### src/rtl/cache_exerciser_pkg.sv
// Shared definitions for the cache exerciser: FSM states, pattern modes,
// LFSR polynomial and error-counter helpers.
package cache_exerciser_pkg;

    typedef enum logic [2:0] {
        IDLE      = 3'd0,
        WR        = 3'd1,
        WR_WAIT   = 3'd2,
        RD_SETTLE = 3'd3,
        RD_WAIT   = 3'd4,
        DONE      = 3'd5
    } state_t;

    localparam logic [1:0] MODE_CONST = 2'd0;
    localparam logic [1:0] MODE_ADDR  = 2'd1;
    localparam logic [1:0] MODE_NADDR = 2'd2;
    localparam logic [1:0] MODE_LFSR  = 2'd3;

    // Right-shifting Galois form of x^32 + x^22 + x^2 + x + 1.
    localparam logic [31:0] LFSR_POLY = 32'h8020_0003;

    localparam int ERROR_COUNT_BITWIDTH = 16;

    // One step of the Galois LFSR.
    function automatic logic [31:0] lfsr_step(input logic [31:0] s);
        return {1'b0, s[31:1]} ^ (s[0] ? LFSR_POLY : 32'h0000_0000);
    endfunction

    // Error counter increment that sticks at all ones.
    function automatic logic [ERROR_COUNT_BITWIDTH-1:0] error_count_increment(
        input logic [ERROR_COUNT_BITWIDTH-1:0] c
    );
        return (c == 16'hFFFF) ? c : c + 16'd1;
    endfunction

endpackage

### src/rtl/cache_exerciser_pattern_generator.sv
// Test-data source for the exerciser. Produces the word for the current
// address in the selected mode; the LFSR is reloaded at the start of each
// pass and stepped once per word so both passes see the same sequence.
module pattern_generator
    import cache_exerciser_pkg::*;
#(
    parameter int ADDRESS_BITWIDTH = 32,
    parameter int DATA_BITWIDTH = 32,
    parameter logic [DATA_BITWIDTH-1:0] CONST_PATTERN = 32'h1234_5678,
    parameter logic [31:0] LFSR_SEED = 32'hACE1_0001
)(
    input  logic                        clk,
    input  logic                        rst,
    input  logic [1:0]                  mode,
    input  logic                        load,
    input  logic                        step,
    input  logic [ADDRESS_BITWIDTH-1:0] address,
    output logic [DATA_BITWIDTH-1:0]    word
);

    logic [31:0]              lfsr_r;
    logic [DATA_BITWIDTH-1:0] addr_word_s;

    // LFSR state: reload takes priority over stepping.
    always_ff @(posedge clk or posedge rst) begin
        if (rst) begin
            lfsr_r <= LFSR_SEED;
        end else if (load) begin
            lfsr_r <= LFSR_SEED;
        end else if (step) begin
            lfsr_r <= lfsr_step(lfsr_r);
        end else begin
            lfsr_r <= lfsr_r;
        end
    end

    // Select the data word for the current mode and address.
    always_comb begin
        word        = '0;
        addr_word_s = DATA_BITWIDTH'(address);
        case (mode)
            MODE_CONST: word = CONST_PATTERN;
            MODE_ADDR:  word = addr_word_s;
            MODE_NADDR: word = ~addr_word_s;
            MODE_LFSR: begin
                for (int i = 0; i < DATA_BITWIDTH; i++) begin
                    word[i] = lfsr_r[i % 32];
                end
            end
            default:    word = '0;
        endcase
    end

endmodule

### src/rtl/cache_exerciser.sv
// Built-in self-test sequencer for the cache CPU port: writes a pattern over
// a word range, reads it back, and reports mismatches/timeouts.
module cache_exerciser
    import cache_exerciser_pkg::*;
#(
    parameter int ADDRESS_BITWIDTH = 32,
    parameter int DATA_BITWIDTH = 32,
    parameter logic [ADDRESS_BITWIDTH-1:0] START_ADDRESS = '0,
    parameter int unsigned WORD_COUNT = 1024,
    parameter logic [DATA_BITWIDTH-1:0] CONST_PATTERN = 32'h1234_5678,
    parameter logic [31:0] LFSR_SEED = 32'hACE1_0001,
    parameter int unsigned TIMEOUT_CYCLES = 255
)(
    input  logic                            sys_clk,
    input  logic                            sys_rst,
    input  logic                            start,
    input  logic [1:0]                      mode,
    output logic [ADDRESS_BITWIDTH-1:0]     cache_address,
    output logic [DATA_BITWIDTH-1:0]        cache_data_in,
    output logic [DATA_BITWIDTH/8-1:0]      cache_write_enable,
    input  logic [DATA_BITWIDTH-1:0]        cache_data_out,
    input  logic                            cache_data_out_valid,
    output logic                            busy,
    output logic                            done,
    output logic                            pass,
    output logic [ERROR_COUNT_BITWIDTH-1:0] error_count,
    output logic                            timeout_seen,
    output logic [ADDRESS_BITWIDTH-1:0]     first_error_address
);

    localparam int BYTE_LANES = DATA_BITWIDTH / 8;
    localparam logic [ADDRESS_BITWIDTH-1:0] ADDRESS_STEP = ADDRESS_BITWIDTH'(BYTE_LANES);
    localparam logic [31:0] LAST_INDEX    = 32'(WORD_COUNT - 32'd1);
    localparam logic [31:0] TIMEOUT_LIMIT = 32'(TIMEOUT_CYCLES);

    state_t                            state_r;
    state_t                            state_next_s;
    logic [1:0]                        mode_r;
    logic [ADDRESS_BITWIDTH-1:0]       address_r;
    logic [31:0]                       word_index_r;
    logic [31:0]                       wait_cnt_r;
    logic                              busy_r;
    logic                              done_r;
    logic                              pass_r;
    logic                              timeout_r;
    logic [ERROR_COUNT_BITWIDTH-1:0]   error_count_r;
    logic [ADDRESS_BITWIDTH-1:0]       first_error_r;
    logic [DATA_BITWIDTH-1:0]          pattern_word_s;

    logic start_run_s;
    logic advance_s;
    logic last_word_s;
    logic timed_out_s;
    logic err_hit_s;
    logic timeout_hit_s;
    logic wait_clear_s;
    logic pattern_load_s;
    logic pattern_step_s;

    pattern_generator #(
        .ADDRESS_BITWIDTH (ADDRESS_BITWIDTH),
        .DATA_BITWIDTH    (DATA_BITWIDTH),
        .CONST_PATTERN    (CONST_PATTERN),
        .LFSR_SEED        (LFSR_SEED)
    ) u_pattern (
        .clk     (sys_clk),
        .rst     (sys_rst),
        .mode    (mode_r),
        .load    (pattern_load_s),
        .step    (pattern_step_s),
        .address (address_r),
        .word    (pattern_word_s)
    );

    // FSM state register.
    always_ff @(posedge sys_clk or posedge sys_rst) begin
        if (sys_rst) begin
            state_r <= IDLE;
        end else begin
            state_r <= state_next_s;
        end
    end

    // Next-state logic plus per-cycle control strobes.
    always_comb begin
        state_next_s  = state_r;
        start_run_s   = 1'b0;
        advance_s     = 1'b0;
        err_hit_s     = 1'b0;
        timeout_hit_s = 1'b0;
        wait_clear_s  = 1'b0;
        last_word_s   = (word_index_r == LAST_INDEX);
        timed_out_s   = ((wait_cnt_r + 32'd1) >= TIMEOUT_LIMIT);
        case (state_r)
            IDLE, DONE: begin
                if (start) begin
                    start_run_s  = 1'b1;
                    state_next_s = WR;
                end else begin
                    state_next_s = state_r;
                end
            end
            WR: begin
                wait_clear_s = 1'b1;
                state_next_s = WR_WAIT;
            end
            WR_WAIT: begin
                if (cache_data_out_valid) begin
                    advance_s = 1'b1;
                end else if (timed_out_s) begin
                    advance_s     = 1'b1;
                    err_hit_s     = 1'b1;
                    timeout_hit_s = 1'b1;
                end else begin
                    advance_s = 1'b0;
                end
                if (advance_s) begin
                    state_next_s = last_word_s ? RD_SETTLE : WR;
                end else begin
                    state_next_s = WR_WAIT;
                end
            end
            RD_SETTLE: begin
                wait_clear_s = 1'b1;
                state_next_s = RD_WAIT;
            end
            RD_WAIT: begin
                if (cache_data_out_valid) begin
                    advance_s = 1'b1;
                    err_hit_s = (cache_data_out != pattern_word_s);
                end else if (timed_out_s) begin
                    advance_s     = 1'b1;
                    err_hit_s     = 1'b1;
                    timeout_hit_s = 1'b1;
                end else begin
                    advance_s = 1'b0;
                end
                if (advance_s) begin
                    state_next_s = last_word_s ? DONE : RD_SETTLE;
                end else begin
                    state_next_s = RD_WAIT;
                end
            end
            default: begin
                state_next_s = IDLE;
            end
        endcase
        // Reload at run start and when rewinding for the read pass.
        pattern_load_s = start_run_s | ((state_r == WR_WAIT) & advance_s & last_word_s);
        pattern_step_s = advance_s & ~last_word_s;
    end

    // Wait-cycle counter; restarts from zero on entry to each wait state.
    always_ff @(posedge sys_clk or posedge sys_rst) begin
        if (sys_rst) begin
            wait_cnt_r <= 32'd0;
        end else if (wait_clear_s) begin
            wait_cnt_r <= 32'd0;
        end else if (((state_r == WR_WAIT) || (state_r == RD_WAIT)) && (wait_cnt_r != 32'hFFFF_FFFF)) begin
            wait_cnt_r <= wait_cnt_r + 32'd1;
        end else begin
            wait_cnt_r <= wait_cnt_r;
        end
    end

    // Run control: mode latch, address/word walk, busy/done/pass flags.
    always_ff @(posedge sys_clk or posedge sys_rst) begin
        if (sys_rst) begin
            mode_r       <= 2'd0;
            address_r    <= '0;
            word_index_r <= 32'd0;
            busy_r       <= 1'b0;
            done_r       <= 1'b0;
            pass_r       <= 1'b0;
        end else if (start_run_s) begin
            mode_r       <= mode;
            address_r    <= START_ADDRESS;
            word_index_r <= 32'd0;
            busy_r       <= 1'b1;
            done_r       <= 1'b0;
            pass_r       <= 1'b0;
        end else if (advance_s) begin
            if (last_word_s) begin
                word_index_r <= 32'd0;
                address_r    <= START_ADDRESS;
                if (state_r == RD_WAIT) begin
                    busy_r <= 1'b0;
                    done_r <= 1'b1;
                    pass_r <= (error_count_r == 16'd0) & ~err_hit_s;
                end else begin
                    busy_r <= busy_r;
                    done_r <= done_r;
                    pass_r <= pass_r;
                end
            end else begin
                word_index_r <= word_index_r + 32'd1;
                address_r    <= address_r + ADDRESS_STEP;
            end
        end else begin
            mode_r       <= mode_r;
            address_r    <= address_r;
            word_index_r <= word_index_r;
        end
    end

    // Error bookkeeping: saturating count, sticky timeout, first failing address.
    always_ff @(posedge sys_clk or posedge sys_rst) begin
        if (sys_rst) begin
            error_count_r <= 16'd0;
            timeout_r     <= 1'b0;
            first_error_r <= '0;
        end else if (start_run_s) begin
            error_count_r <= 16'd0;
            timeout_r     <= 1'b0;
            first_error_r <= '0;
        end else if (err_hit_s) begin
            error_count_r <= error_count_increment(error_count_r);
            timeout_r     <= timeout_r | timeout_hit_s;
            if (error_count_r == 16'd0) begin
                first_error_r <= address_r;
            end else begin
                first_error_r <= first_error_r;
            end
        end else begin
            error_count_r <= error_count_r;
            timeout_r     <= timeout_r;
            first_error_r <= first_error_r;
        end
    end

    // The write strobe and data are decoded from the registered state only.
    assign cache_address       = address_r;
    assign cache_data_in       = (state_r == WR) ? pattern_word_s : '0;
    assign cache_write_enable  = (state_r == WR) ? '1 : '0;
    assign busy                = busy_r;
    assign done                = done_r;
    assign pass                = pass_r;
    assign error_count         = error_count_r;
    assign timeout_seen        = timeout_r;
    assign first_error_address = first_error_r;

endmodule

### config.mk
export PLATFORM = ihp-sg13g2
export DESIGN_NAME = cache_exerciser
export DESIGN_NICKNAME = d
export VERILOG_FILES = /design/src/rtl/cache_exerciser_pkg.sv /design/src/rtl/cache_exerciser_pattern_generator.sv /design/src/rtl/cache_exerciser.sv
export SDC_FILE = /design/constraint.sdc
export NUM_CORES = 1
export LEC_CHECK = 0
export CAP_MARGIN = 20
export CORE_UTILIZATION = 60
export CTS_BUF_LIST = sg13g2_buf_8
export DETAILED_ROUTE_END_ITERATION = 16
export DONT_BUFFER_PORTS = 1
export HOLD_SLACK_MARGIN = 0.02
export PLACE_DENSITY_LB_ADDON = 0.05
export SYNTH_ARGS = -nofsm -noshare
export SYNTH_HDL_FRONTEND = slang
export SYNTH_SLANG_ARGS = --single-unit
### constraint.sdc
create_clock -name sys_clk -period 11 [get_ports sys_clk]
set_input_delay 0.55 -clock sys_clk [delete_from_list [all_inputs] [get_ports sys_clk]]
set_output_delay 0.55 -clock sys_clk [all_outputs]
set_load 0.05 [all_outputs]
==> metrics.txt, run 1 <==
# TYPE chip_impl_metric gauge
chip_impl_info{name="run_status",value="finished with violations"} 1
chip_impl_info{name="violated_checks",value="fanout limit"} 1
chip_impl_metric{name="power.density_cell_area",unit="nW/um2"} 106
chip_impl_metric{name="core",unit="um2"} 32100
chip_impl_metric{name="required",unit="ps"} 11170
chip_impl_metric{name="report.final.hold_viol_count",unit=""} 0
chip_impl_metric{name="post_dp_cell_area",unit="um2"} 19100
chip_impl_metric{name="synth.avg_cell_area",unit="um2"} 15.6
chip_impl_metric{name="tritoncts.num_buffers",unit=""} 49
chip_impl_metric{name="synth_seq_area_share",unit="%"} 44.9
chip_impl_metric{name="worst_slack",unit="ps"} 7750
chip_impl_metric{name="max-slew-margin-rel",unit="%"} 72.2
chip_impl_metric{name="die_w",unit="um"} 216
chip_impl_metric{name="synth_warn",unit=""} 1
chip_impl_metric{name="fanout_violations",unit=""} 1
chip_impl_metric{name="detailedPlacementHpwl",unit="mm"} 30.6
chip_impl_info{name="synthTopCellsByArea",value="dfrbpq_1 (45%), o21ai_1 (5.4%), nand2_1 (3.9%)"} 1
chip_impl_metric{name="wl_per_cell",unit="um"} 30.6
chip_impl_metric{name="cellInternalPower",unit="mW"} 1.47
chip_impl_metric{name="area.growth.synth_to_final",unit="%"} 2.99
chip_impl_metric{name="detailedRoute.firstIterationViolations",unit=""} 542
chip_impl_metric{name="timing.fmax",unit="MHz"} 308
chip_impl_metric{name="track_usage",unit="%"} 11.1
chip_impl_metric{name="report.final.setup_viol",unit=""} 0
chip_impl_metric{name="cap_viol_max_count",unit=""} 0
chip_impl_metric{name="hold-path-cell-count",unit=""} 2
chip_impl_metric{name="hold_buffers",unit=""} 0
chip_impl_metric{name="placement.io_buffers",unit=""} 0
chip_impl_metric{name="path_clk_slew",unit="ps"} 30
chip_impl_metric{name="synth.cell_area",unit="um2"} 19700
chip_impl_metric{name="switching_power",unit="uW"} 673
chip_impl_metric{name="count_of_cells_resized_by_post_cts_repair",unit=""} 0
chip_impl_metric{name="switching_share",unit="%"} 31.4
chip_impl_metric{name="number_of_vias_after_detailed_routing",unit=""} 9005
chip_impl_metric{name="cellLeakagePower",unit="nW"} 830
chip_impl_metric{name="clock_latency_at_the_later_pin_of_the_worst_skew_pair",unit="ps"} 300
chip_impl_metric{name="grt_antenna_before_repair",unit=""} 0
chip_impl_metric{name="critPathArrivalTime",unit="ps"} 3420
chip_impl_metric{name="cts.sink_count",unit=""} 181
chip_impl_metric{name="detail_route.wirelength.metal2",unit="mm"} 20.3
chip_impl_metric{name="drt_drc_violations_left",unit=""} 0
chip_impl_metric{name="cts_htree_levels",unit=""} 5
chip_impl_metric{name="drt.antenna.violating_nets",unit=""} 0
chip_impl_info{name="grt_setup_unrepaired",value="false"} 1
chip_impl_metric{name="layout_cell_share_with_drive_strength_beyond_1",unit="%"} 4.85
chip_impl_metric{name="power.sequential.fraction",unit="%"} 47.8
chip_impl_metric{name="tap-cell-count",unit=""} 0
chip_impl_metric{name="top_level_port_count",unit=""} 158
chip_impl_metric{name="final.min_clock_period",unit="ps"} 3250
chip_impl_metric{name="p_comb_share",unit="%"} 27.7
chip_impl_metric{name="yosys.cell_types.count",unit=""} 35
chip_impl_metric{name="worst_max_slew_pin_slew",unit="ps"} 696
chip_impl_info{name="synth_top_cell_by_area",value="dfrbpq_1"} 1
chip_impl_metric{name="max-vdd-ir-drop",unit="mV"} 1.66
chip_impl_metric{name="finalWirelength",unit="mm"} 39.7
chip_impl_info{name="critical_path.endpoint_type",value="flop"} 1
chip_impl_metric{name="wire_length_of_the_first_global_routing_pass",unit="mm"} 61.6
chip_impl_info{name="commonest_cells_after_routing_fill_and_taps_aside",value="dfrbpq_1 (181), o21ai_1 (118), buf_1 (113)"} 1
chip_impl_metric{name="clk_path_buf_depth",unit=""} 3
chip_impl_metric{name="final_min_period_over_clock_period",unit="%"} 29.5
chip_impl_info{name="tritoncts",value="built"} 1
chip_impl_metric{name="final_nets",unit=""} 1327
chip_impl_metric{name="place_inst",unit=""} 1238
chip_impl_metric{name="syn_inst",unit=""} 1265
chip_impl_metric{name="post-place-ws",unit="ps"} 7810
chip_impl_info{name="class_of_the_tightest_hold_or_removal_check",value="flop to flop"} 1
chip_impl_info{name="layout.cells.most_common",value="dfrbpq_1"} 1
chip_impl_info{name="clock-root-buffer",value="buf_8"} 1
chip_impl_metric{name="ff2ff_path_depth",unit=""} 15
chip_impl_metric{name="cts_post_setup_buffers_inserted",unit=""} 0
chip_impl_metric{name="stdcell_area",unit="um2"} 20300
chip_impl_metric{name="vias_in_the_first_global_route",unit=""} 8802
chip_impl_info{name="crit_type",value="flop to flop"} 1
chip_impl_metric{name="die_height",unit="um"} 216
chip_impl_metric{name="count_of_inserted_antenna_diode_cells",unit=""} 0
chip_impl_info{name="postSynth.topFlopCell",value="dfrbpq_1"} 1
chip_impl_info{name="cp-start-kind",value="flop"} 1
chip_impl_metric{name="route.detailed.vias_per_inst",unit=""} 6.94
chip_impl_metric{name="finalWeightedCongestion",unit=""} 0.541
chip_impl_metric{name="drv_slew",unit=""} 0
chip_impl_metric{name="drt_first_pass_iters",unit=""} 4
chip_impl_metric{name="initial_utilization",unit="%"} 61.4
chip_impl_metric{name="share_of_power_burned_in_the_clock_network",unit="%"} 24.5
chip_impl_metric{name="routed-wl-metal3",unit="mm"} 18.2
chip_impl_metric{name="grt.overflow.total",unit=""} 0
chip_impl_metric{name="fin_total_pwr",unit="mW"} 2.15
chip_impl_metric{name="setup_total_negative_slack",unit="ps"} 0
chip_impl_metric{name="rows",unit=""} 47
chip_impl_metric{name="cp_max_fo",unit=""} 8
chip_impl_metric{name="stdcell_count",unit=""} 1298
chip_impl_metric{name="timing.clock.skew",unit="ps"} 6.44
chip_impl_metric{name="dieArea",unit="um2"} 46800
chip_impl_metric{name="metal4WireLength",unit="mm"} 1.25
chip_impl_metric{name="post_synthesis_sequential_element_count",unit=""} 181
chip_impl_metric{name="synthDominantCellAreaShare",unit="%"} 44.9
chip_impl_metric{name="grt_max_degree",unit=""} 17
-- critical path, stage by stage (launching register included) --
cell	delay [ps]
dfrbpq_1	190
buf_1	140
buf_1	170
buf_1	150
buf_1	190
nand3_1	190
a21o_1	160
a22oi_1	80
nand4_1	130
or4_1	180
o21ai_1	480
a21oi_1	460
buf_1	210
buf_1	160
nand2b_1	120
a21oi_1	90
-- area by class of cell --
class | count | area (um2)
Clock buffer | 49 | 1160
Clock inverter | 11 | 59.9
Fill cell | 1660 | 11800
Inverter | 64 | 348
Multi-Input combinational cell | 876 | 9040
Sequential cell | 181 | 8870
Tie cell | 4 | 29.0
Timing Repair Buffer | 113 | 820
-- cell usage after synthesis, types with 2 or more instances --
cell type,n
nand3_1,65
nor4_2,4
buf_2,34
a21oi_2,2
dfrbpq_1,181
a21oi_1,77
a221oi_1,5
xor2_1,47
and2_1,29
buf_8,15
nand2_2,3
nand3b_1,9
nor4_1,30
xnor2_1,21
nor2_2,3
and4_1,18
nand2_1,106
nand2b_1,46
a22oi_1,30
o21ai_1,118
a21o_1,38
or2_1,6
and3_1,24
buf_4,17
inv_1,64
or4_1,3
nor2b_1,8
nor3_1,19
mux2_1,40
nor3_2,2
nor2_1,75
or3_1,6
buf_1,77
nand4_1,42
-- registers in the layout, indices dropped and copies added, names as in the netlist --
register             flops
mode_r                   2
wait_cnt_r              32
error_count             16
state_r                  3
timeout_seen             1
busy                     1
first_error_address     30
word_index_r            32
cache_address           30
pass                     1
done                     1
u_pattern.lfsr_r        32
-- power groups by stage --
stage	logic, mW	registers, mW	clock network (mW)
after global routing	0.648	1.03	0.558
after floorplan	0.489	1.02	0
after detailed placement	0.589	1.03	0
final	0.594	1.03	0.525
after global placement	0.581	1.03	0
after CTS	0.591	1.03	0.528
-- logic make-up (layout without fill, tap and decap cells) --
kind of cell / count (synthesis) / count (layout) / synth area share (%)
other: 1 / 4 / 0.0368
XOR/XNOR: 68 / 68 / 5.00
buffers and inverters: 207 / 237 / 9.20
flip-flops: 181 / 181 / 44.9
multiplexers: 40 / 40 / 3.68
AND/OR/NAND/NOR: 498 / 498 / 23.6
AO/OA/AOI/OAI: 270 / 270 / 13.6
-- per-layer routing --
metal,part of all wire [%],vias up,track usage [%]
Metal2,51,4260,27.5
Metal5,0.020,-,0
Metal3,46,210,18.0
Metal4,3.1,2,0
Metal1,-,4533,-
-- stage by stage --
stage,hold WS (ps),utilization (%)
after CTS,293,63.2
after global placement,285,59.4
after global routing,312,63.2
final,296,63.2
after floorplan,268,-
after detailed placement,283,59.4
-- worst paths after layout --
check,from,end,slack (ps)
worst max-delay path,mode_r[0],first_error_address[3],7750
worst min-delay path,u_pattern.lfsr_r[20],u_pattern.lfsr_r[20],300
worst max register to register,mode_r[0],first_error_address[3],7750
worst min register to register,u_pattern.lfsr_r[20],u_pattern.lfsr_r[20],300
max in group asynchronous,sys_rst,u_pattern.lfsr_r[0],9130
min in group asynchronous,sys_rst,wait_cnt_r[23],400
No activity file was read; power rests on OpenSTA's default activity.
==> run 2: changes to the inputs <==
clock period = 3.05 ns   (was 11 ns; I/O delays follow)
==> run 2 against run 1 <==
The run still ends with fanout limit unresolved. Critical endpoint is now first_error_address[28]. Count of clock-buffer cells in the layout unchanged. Global-route usage about the same. Non-clock buffer count increased by 34. First-iteration DRC count decreased by 6.8%. Critical path depth decreased by 4.
==> metrics.txt, run 2 (synthesis gave the netlist of run 1 again) <==
# TYPE chip_impl_metric gauge
chip_impl_info{name="run_status",value="finished with violations"} 1
chip_impl_info{name="violated_checks",value="fanout limit"} 1
chip_impl_metric{name="cts_post_setup_buffers_inserted",unit=""} 0
chip_impl_metric{name="path_clk_slew",unit="ps"} 30
chip_impl_metric{name="drt.antenna.violating_nets",unit=""} 0
chip_impl_metric{name="number_of_vias_after_detailed_routing",unit=""} 9099
chip_impl_info{name="grt-busiest-layer",value="Metal2"} 1
chip_impl_metric{name="timing.clock.skew",unit="ps"} 6.88
chip_impl_metric{name="final_min_period_over_clock_period",unit="%"} 91.0
chip_impl_metric{name="rows",unit=""} 47
chip_impl_metric{name="required",unit="ps"} 3230
chip_impl_info{name="crit_type",value="flop to flop"} 1
chip_impl_metric{name="critPathArrivalTime",unit="ps"} 2950
chip_impl_metric{name="clk_path_buf_depth",unit=""} 3
chip_impl_metric{name="grt_util_metal3",unit="%"} 17.8
chip_impl_metric{name="die_w",unit="um"} 216
chip_impl_metric{name="stdcell_area",unit="um2"} 20600
chip_impl_metric{name="grt_max_degree",unit=""} 17
chip_impl_metric{name="cap_viol_max_count",unit=""} 0
chip_impl_metric{name="worst_max_slew_pin_slew",unit="ps"} 522
chip_impl_metric{name="timing.fmax",unit="MHz"} 360
chip_impl_metric{name="tap-cell-count",unit=""} 0
chip_impl_metric{name="initial_utilization",unit="%"} 61.4
chip_impl_metric{name="drv_slew",unit=""} 0
chip_impl_metric{name="clock_latency_at_the_later_pin_of_the_worst_skew_pair",unit="ps"} 310
chip_impl_metric{name="core",unit="um2"} 32100
chip_impl_metric{name="area.growth.synth_to_final",unit="%"} 4.42
chip_impl_info{name="class_of_the_tightest_hold_or_removal_check",value="input port to asynchronous set/reset pin"} 1
chip_impl_metric{name="cp_max_fo",unit=""} 8
chip_impl_info{name="top_regs",value="u_pattern.lfsr_r (32), wait_cnt_r (32), word_index_r (32)"} 1
chip_impl_metric{name="ff2ff_path_depth",unit=""} 11
chip_impl_metric{name="dieArea",unit="um2"} 46800
chip_impl_info{name="cp-start-kind",value="flop"} 1
chip_impl_metric{name="wl_per_cell",unit="um"} 30.0
chip_impl_metric{name="grt_antenna_before_repair",unit=""} 0
chip_impl_metric{name="final_nets",unit=""} 1361
chip_impl_info{name="clock-root-buffer",value="buf_8"} 1
chip_impl_metric{name="final.min_clock_period",unit="ps"} 2780
chip_impl_metric{name="report.final.setup_viol",unit=""} 0
chip_impl_metric{name="top_level_port_count",unit=""} 158
chip_impl_metric{name="count_of_cells_resized_by_post_cts_repair",unit=""} 0
chip_impl_metric{name="vias_in_the_first_global_route",unit=""} 8908
chip_impl_metric{name="hold_buffers",unit=""} 3
chip_impl_info{name="critical_path.endpoint_type",value="flop"} 1
chip_impl_metric{name="cellLeakagePower",unit="nW"} 825
chip_impl_metric{name="finalWirelength",unit="mm"} 39.9
chip_impl_metric{name="layout.filler_cells",unit=""} 1633
chip_impl_metric{name="grt_use_metal4",unit="%"} 0.0747
chip_impl_metric{name="track_usage",unit="%"} 11.2
chip_impl_metric{name="setup_total_negative_slack",unit="ps"} 0
chip_impl_metric{name="count_of_inserted_antenna_diode_cells",unit=""} 0
chip_impl_info{name="commonest_cells_after_routing_fill_and_taps_aside",value="dfrbpq_1 (181), buf_1 (140), o21ai_1 (118)"} 1
chip_impl_metric{name="cts_htree_levels",unit=""} 5
chip_impl_metric{name="die_height",unit="um"} 216
chip_impl_metric{name="placement.io_buffers",unit=""} 0
chip_impl_metric{name="finalWeightedCongestion",unit=""} 0.531
chip_impl_metric{name="cts.sink_count",unit=""} 181
chip_impl_info{name="tritoncts",value="built"} 1
chip_impl_metric{name="wire_length_of_the_first_global_routing_pass",unit="mm"} 61.9
chip_impl_info{name="layout.cells.most_common",value="dfrbpq_1"} 1
chip_impl_metric{name="drt_drc_violations_left",unit=""} 0
chip_impl_metric{name="report.final.hold_viol_count",unit=""} 0
chip_impl_info{name="grt_setup_unrepaired",value="false"} 1
chip_impl_metric{name="detailedRoute.firstIterationViolations",unit=""} 505
chip_impl_metric{name="post_dp_cell_area",unit="um2"} 19300
chip_impl_info{name="timing.rr.start",value="wait_cnt_r[0]"} 1
chip_impl_metric{name="power.density_cell_area",unit="nW/um2"} 376
chip_impl_metric{name="grt.metal2_usage",unit="%"} 27.7
chip_impl_metric{name="fanout_violations",unit=""} 1
chip_impl_metric{name="drt_first_pass_iters",unit=""} 4
chip_impl_metric{name="reg2reg_slack",unit="ps"} 270
chip_impl_metric{name="tritoncts.num_buffers",unit=""} 49
chip_impl_info{name="regToRegEndpoint",value="first_error_address[28]"} 1
chip_impl_metric{name="layout_cell_share_with_drive_strength_beyond_1",unit="%"} 5.11
chip_impl_metric{name="detailedPlacementHpwl",unit="mm"} 31.0
chip_impl_metric{name="max-vdd-ir-drop",unit="mV"} 7.49
chip_impl_metric{name="grt.overflow.total",unit=""} 0
chip_impl_metric{name="route.detailed.vias_per_inst",unit=""} 6.83
chip_impl_metric{name="max-slew-margin-rel",unit="%"} 79.2
-- run 2: cell types whose count changed in the layout (fill, tap and decap cells not counted) --
| cell | change |
|---|---|
| buf_1 | +27 |
| buf_2 | +4 |
| dlygate4sd3_1 | +3 |
| inv_1 | -1 |
| inv_2 | +1 |
-- run 2: power breakdown --
part | switching, mW | internal [mW]
registers | 0.205 | 3.51
logic | 1.52 | 0.629
clock network | 0.697 | 1.19
total | 2.42 | 5.33
-- run 2: per-layer routing --
layer / wire [um] / up-vias
Metal1: - / 4599
Metal2: 20400 / 4259
Metal3: 18200 / 238
Metal4: 1330 / 3
Metal5: 24 / -
-- run 2: area by class of cell --
type	count	area (um2)	share of cell area, %
timing repair buffer	147	1100	5.34
multi-input combinational	876	9040	43.9
clock buffer	49	1160	5.61
sequential	181	8870	43.0
inverter	64	350	1.70
tie	4	29.0	0.141
clock inverter	11	59.9	0.291
-- run 2: worst max path at each step --
| stage | startpoint | to | slack [ps] |
|---|---|---|---|
| after floorplan | error_count[0] | error_count[3] | 910 |
| after global placement | wait_cnt_r[0] | first_error_address[3] | 360 |
| after detailed placement | wait_cnt_r[0] | first_error_address[28] | 320 |
| after CTS | wait_cnt_r[0] | first_error_address[28] | 310 |
| after global routing | wait_cnt_r[0] | first_error_address[28] | 60 |
| final | wait_cnt_r[0] | first_error_address[28] | 270 |
-- run 2: worst max-delay path: stages (launching register included) --
cell and delay, ps:
dfrbpq_1 250, nand4_1 410, nor4_1 410, nand3_1 150
a22oi_1 110, and4_1 280, a21o_1 290, a21oi_1 250
buf_2 170, buf_1 130, nand2b_1 110, a21oi_1 90
-- run 2: through the flow --
stage                     setup slack, ps  cells  hold slack (ps)  utilization (%)  power (mW)
after floorplan                       914   1268              268                -        5.44
after global placement                355   1269              285             60.2        5.83
after detailed placement              321   1269              282             60.2        5.86
after CTS                             314   1332              214             64.1        7.74
after global routing                 60.3   1332              232             64.1        8.06
final                                 274   1332              228             64.1        7.75
==> run 3: changes to the inputs <==
PLACE_DENSITY_LB_ADDON = 0.3   (was 0.05)
==> run 3 against run 2 <==
Highest routed layer unchanged. Global-route usage grew 0.072 points. Critical path type unchanged. Cell count shrank 0.30%. Cell area grew 0.18%. Setup slack gained 41 ps. The flow still finishes with violations (fanout limit). Wire length is essentially flat. Sequential share of layout area shrank 0.075 points. Die area is the same.
==> metrics.txt, run 3 (synthesis gave the netlist of run 1 again) <==
# TYPE chip_impl_metric gauge
chip_impl_info{name="layout.cells.most_common",value="dfrbpq_1"} 1
chip_impl_metric{name="grt.overflow.total",unit=""} 0
chip_impl_metric{name="p_comb_share",unit="%"} 28.0
chip_impl_metric{name="setup_total_negative_slack",unit="ps"} 0
chip_impl_metric{name="report.final.setup_viol",unit=""} 0
chip_impl_metric{name="share_of_power_burned_in_the_clock_network",unit="%"} 24.4
chip_impl_metric{name="critPathArrivalTime",unit="ps"} 2910
chip_impl_metric{name="power.density_cell_area",unit="nW/um2"} 377
chip_impl_metric{name="timing.fmax",unit="MHz"} 366
chip_impl_metric{name="tritoncts.num_buffers",unit=""} 49
chip_impl_metric{name="fanout_violations",unit=""} 1
chip_impl_info{name="critical_path.endpoint_type",value="flop"} 1
chip_impl_metric{name="final_nets",unit=""} 1357
chip_impl_metric{name="cap_viol_max_count",unit=""} 0
chip_impl_metric{name="core",unit="um2"} 32100
chip_impl_metric{name="worst_max_slew_pin_slew",unit="ps"} 597
chip_impl_metric{name="fin_total_pwr",unit="mW"} 7.78
chip_impl_metric{name="max-vdd-ir-drop",unit="mV"} 7.95
chip_impl_metric{name="cellInternalPower",unit="mW"} 5.35
chip_impl_metric{name="drv_slew",unit=""} 0
chip_impl_metric{name="finalWeightedCongestion",unit=""} 0.546
chip_impl_metric{name="rows",unit=""} 47
chip_impl_info{name="grt_setup_unrepaired",value="false"} 1
chip_impl_metric{name="number_of_vias_after_detailed_routing",unit=""} 9246
chip_impl_metric{name="track_usage",unit="%"} 11.2
chip_impl_info{name="class_of_the_tightest_hold_or_removal_check",value="input port to asynchronous set/reset pin"} 1
chip_impl_metric{name="count_of_inserted_antenna_diode_cells",unit=""} 0
chip_impl_metric{name="switching_share",unit="%"} 31.2
chip_impl_metric{name="clk_path_buf_depth",unit=""} 3
chip_impl_metric{name="placement.io_buffers",unit=""} 0
chip_impl_metric{name="die_w",unit="um"} 216
chip_impl_metric{name="grt_antenna_before_repair",unit=""} 0
chip_impl_metric{name="initial_utilization",unit="%"} 61.4
chip_impl_info{name="top_signal_layer_used",value="Metal5"} 1
chip_impl_metric{name="top_level_port_count",unit=""} 158
chip_impl_info{name="cp-start-kind",value="flop"} 1
chip_impl_metric{name="switching_power",unit="mW"} 2.43
chip_impl_metric{name="layout.filler_cells",unit=""} 1627
chip_impl_info{name="tritoncts",value="built"} 1
chip_impl_metric{name="drt_first_pass_iters",unit=""} 5
chip_impl_metric{name="report.final.hold_viol_count",unit=""} 0
chip_impl_metric{name="drt.antenna.violating_nets",unit=""} 0
chip_impl_metric{name="timing.clock.skew",unit="ps"} 8.70
chip_impl_metric{name="vias_in_the_first_global_route",unit=""} 8982
chip_impl_metric{name="area.growth.synth_to_final",unit="%"} 4.61
chip_impl_metric{name="power.sequential.fraction",unit="%"} 47.7
chip_impl_metric{name="detailedRoute.firstIterationViolations",unit=""} 576
chip_impl_metric{name="drt_drc_violations_left",unit=""} 0
chip_impl_metric{name="path_clk_slew",unit="ps"} 30
chip_impl_metric{name="routed-wl-metal3",unit="mm"} 17.8
chip_impl_metric{name="wl_per_cell",unit="um"} 30.1
chip_impl_metric{name="cellLeakagePower",unit="nW"} 822
chip_impl_metric{name="final.min_clock_period",unit="ps"} 2730
chip_impl_metric{name="wire_length_of_the_first_global_routing_pass",unit="mm"} 62.2
chip_impl_info{name="crit_type",value="flop to flop"} 1
chip_impl_metric{name="final_min_period_over_clock_period",unit="%"} 89.7
chip_impl_info{name="commonest_cells_after_routing_fill_and_taps_aside",value="dfrbpq_1 (181), buf_1 (133), o21ai_1 (118)"} 1
chip_impl_metric{name="grt_max_degree",unit=""} 17
chip_impl_metric{name="layout_cell_share_with_drive_strength_beyond_1",unit="%"} 5.35
chip_impl_metric{name="cts_htree_levels",unit=""} 5
chip_impl_metric{name="count_of_cells_resized_by_post_cts_repair",unit=""} 0
chip_impl_metric{name="dieArea",unit="um2"} 46800
chip_impl_metric{name="detail_route.wirelength.metal2",unit="mm"} 19.9
chip_impl_metric{name="tap-cell-count",unit=""} 0
chip_impl_metric{name="cts.sink_count",unit=""} 181
chip_impl_metric{name="clock_latency_at_the_later_pin_of_the_worst_skew_pair",unit="ps"} 310
chip_impl_metric{name="route.detailed.vias_per_inst",unit=""} 6.96
chip_impl_info{name="run_status",value="finished with violations"} 1
chip_impl_metric{name="cp_max_fo",unit=""} 8
chip_impl_info{name="top_regs",value="u_pattern.lfsr_r (32), wait_cnt_r (32), word_index_r (32)"} 1
chip_impl_metric{name="die_height",unit="um"} 216
chip_impl_info{name="clock-root-buffer",value="buf_8"} 1
chip_impl_info{name="violated_checks",value="fanout limit"} 1
chip_impl_metric{name="max-slew-margin-rel",unit="%"} 76.2
chip_impl_metric{name="finalWirelength",unit="mm"} 39.9
chip_impl_metric{name="required",unit="ps"} 3230
chip_impl_metric{name="metal4WireLength",unit="mm"} 2.16
chip_impl_metric{name="detailedPlacementHpwl",unit="mm"} 30.8
-- run 3: cell count changes in the layout (fill, tap and decap cells not counted) --
cell,delta
buf_1,-7
buf_2,-3
buf_4,+3
buf_8,+3
-- run 3: power by group through the flow --
stage / Clock (mW) / Sequential, mW / Combinational, mW
global route: 2.01 / 3.73 / 2.37
CTS: 1.90 / 3.71 / 2.16
global placement: 0 / 3.73 / 2.10
floorplan: 0 / 3.68 / 1.76
finish: 1.89 / 3.71 / 2.17
detailed placement: 0 / 3.73 / 2.14
-- run 3: layer usage --
metal | vias up | global-route usage [%]
Metal2 | 4330 | 27.9
Metal1 | 4593 | -
Metal5 | - | 0
Metal3 | 321 | 17.6
Metal4 | 2 | 0.532
-- run 3: path summary, 6_finish.rpt --
| path | from | to | slack (ps) | cells past startpoint |
|---|---|---|---|---|
| hold reg to reg | u_pattern.lfsr_r[31] | u_pattern.lfsr_r[30] | 290 | 1 |
| hold / removal | sys_rst | wait_cnt_r[7] | 40 | 1 |
| setup / recovery | mode_r[0] | first_error_address[27] | 320 | 15 |
| max in group asynchronous | sys_rst | error_count[15] | 2030 | 5 |
| min in group sys_clk | start | state_r[2] | 40 | 2 |
| setup reg to reg | mode_r[0] | first_error_address[27] | 320 | 15 |
-- run 3: what timing repair did --
action | CTS | global route
hold buffers | 3 | 0
setup buffers | 0 | 2
hold endpoints to repair | 3 | 0
endpoints found under the setup margin | 0 | 3
-- run 3: cell type report --
class                           instances  area (um2)  share of cell area, %
Multi-Input combinational cell        876        9040                   43.8
Sequential cell                       181        8870                   43.0
Clock buffer                           49        1160                   5.60
Timing Repair Buffer                  143        1140                   5.51
Inverter                               64         350                   1.70
Clock inverter                         11        59.9                  0.290
Tie cell                                4        29.0                  0.141
-- run 3: worst max-delay path, stage by stage, from the launching register on --
cell      delay, ps
dfrbpq_1        250
buf_1           180
buf_1           150
buf_1           170
buf_1           150
nand3_1         150
and3_1          130
nor4_1          110
nand4_1         120
or4_1           180
o21ai_1         260
a21oi_1         260
buf_1           190
buf_1           150
nand2b_1        100
a21oi_1          80
-- run 3: stage by stage --
stage | cells | worst slack [ps] | util (%) | cell area [um2] | hold WS (ps)
after global routing | 1328 | 54.7 | 64.2 | 20600 | 22.0
after detailed placement | 1263 | 287 | 60.2 | 19400 | 285
after floorplan | 1268 | 914 | - | 19800 | 268
after CTS | 1326 | 280 | 64.1 | 20600 | 27.2
after global placement | 1263 | 348 | 60.2 | 19400 | 276
final | 1328 | 315 | 64.2 | 20600 | 35.9
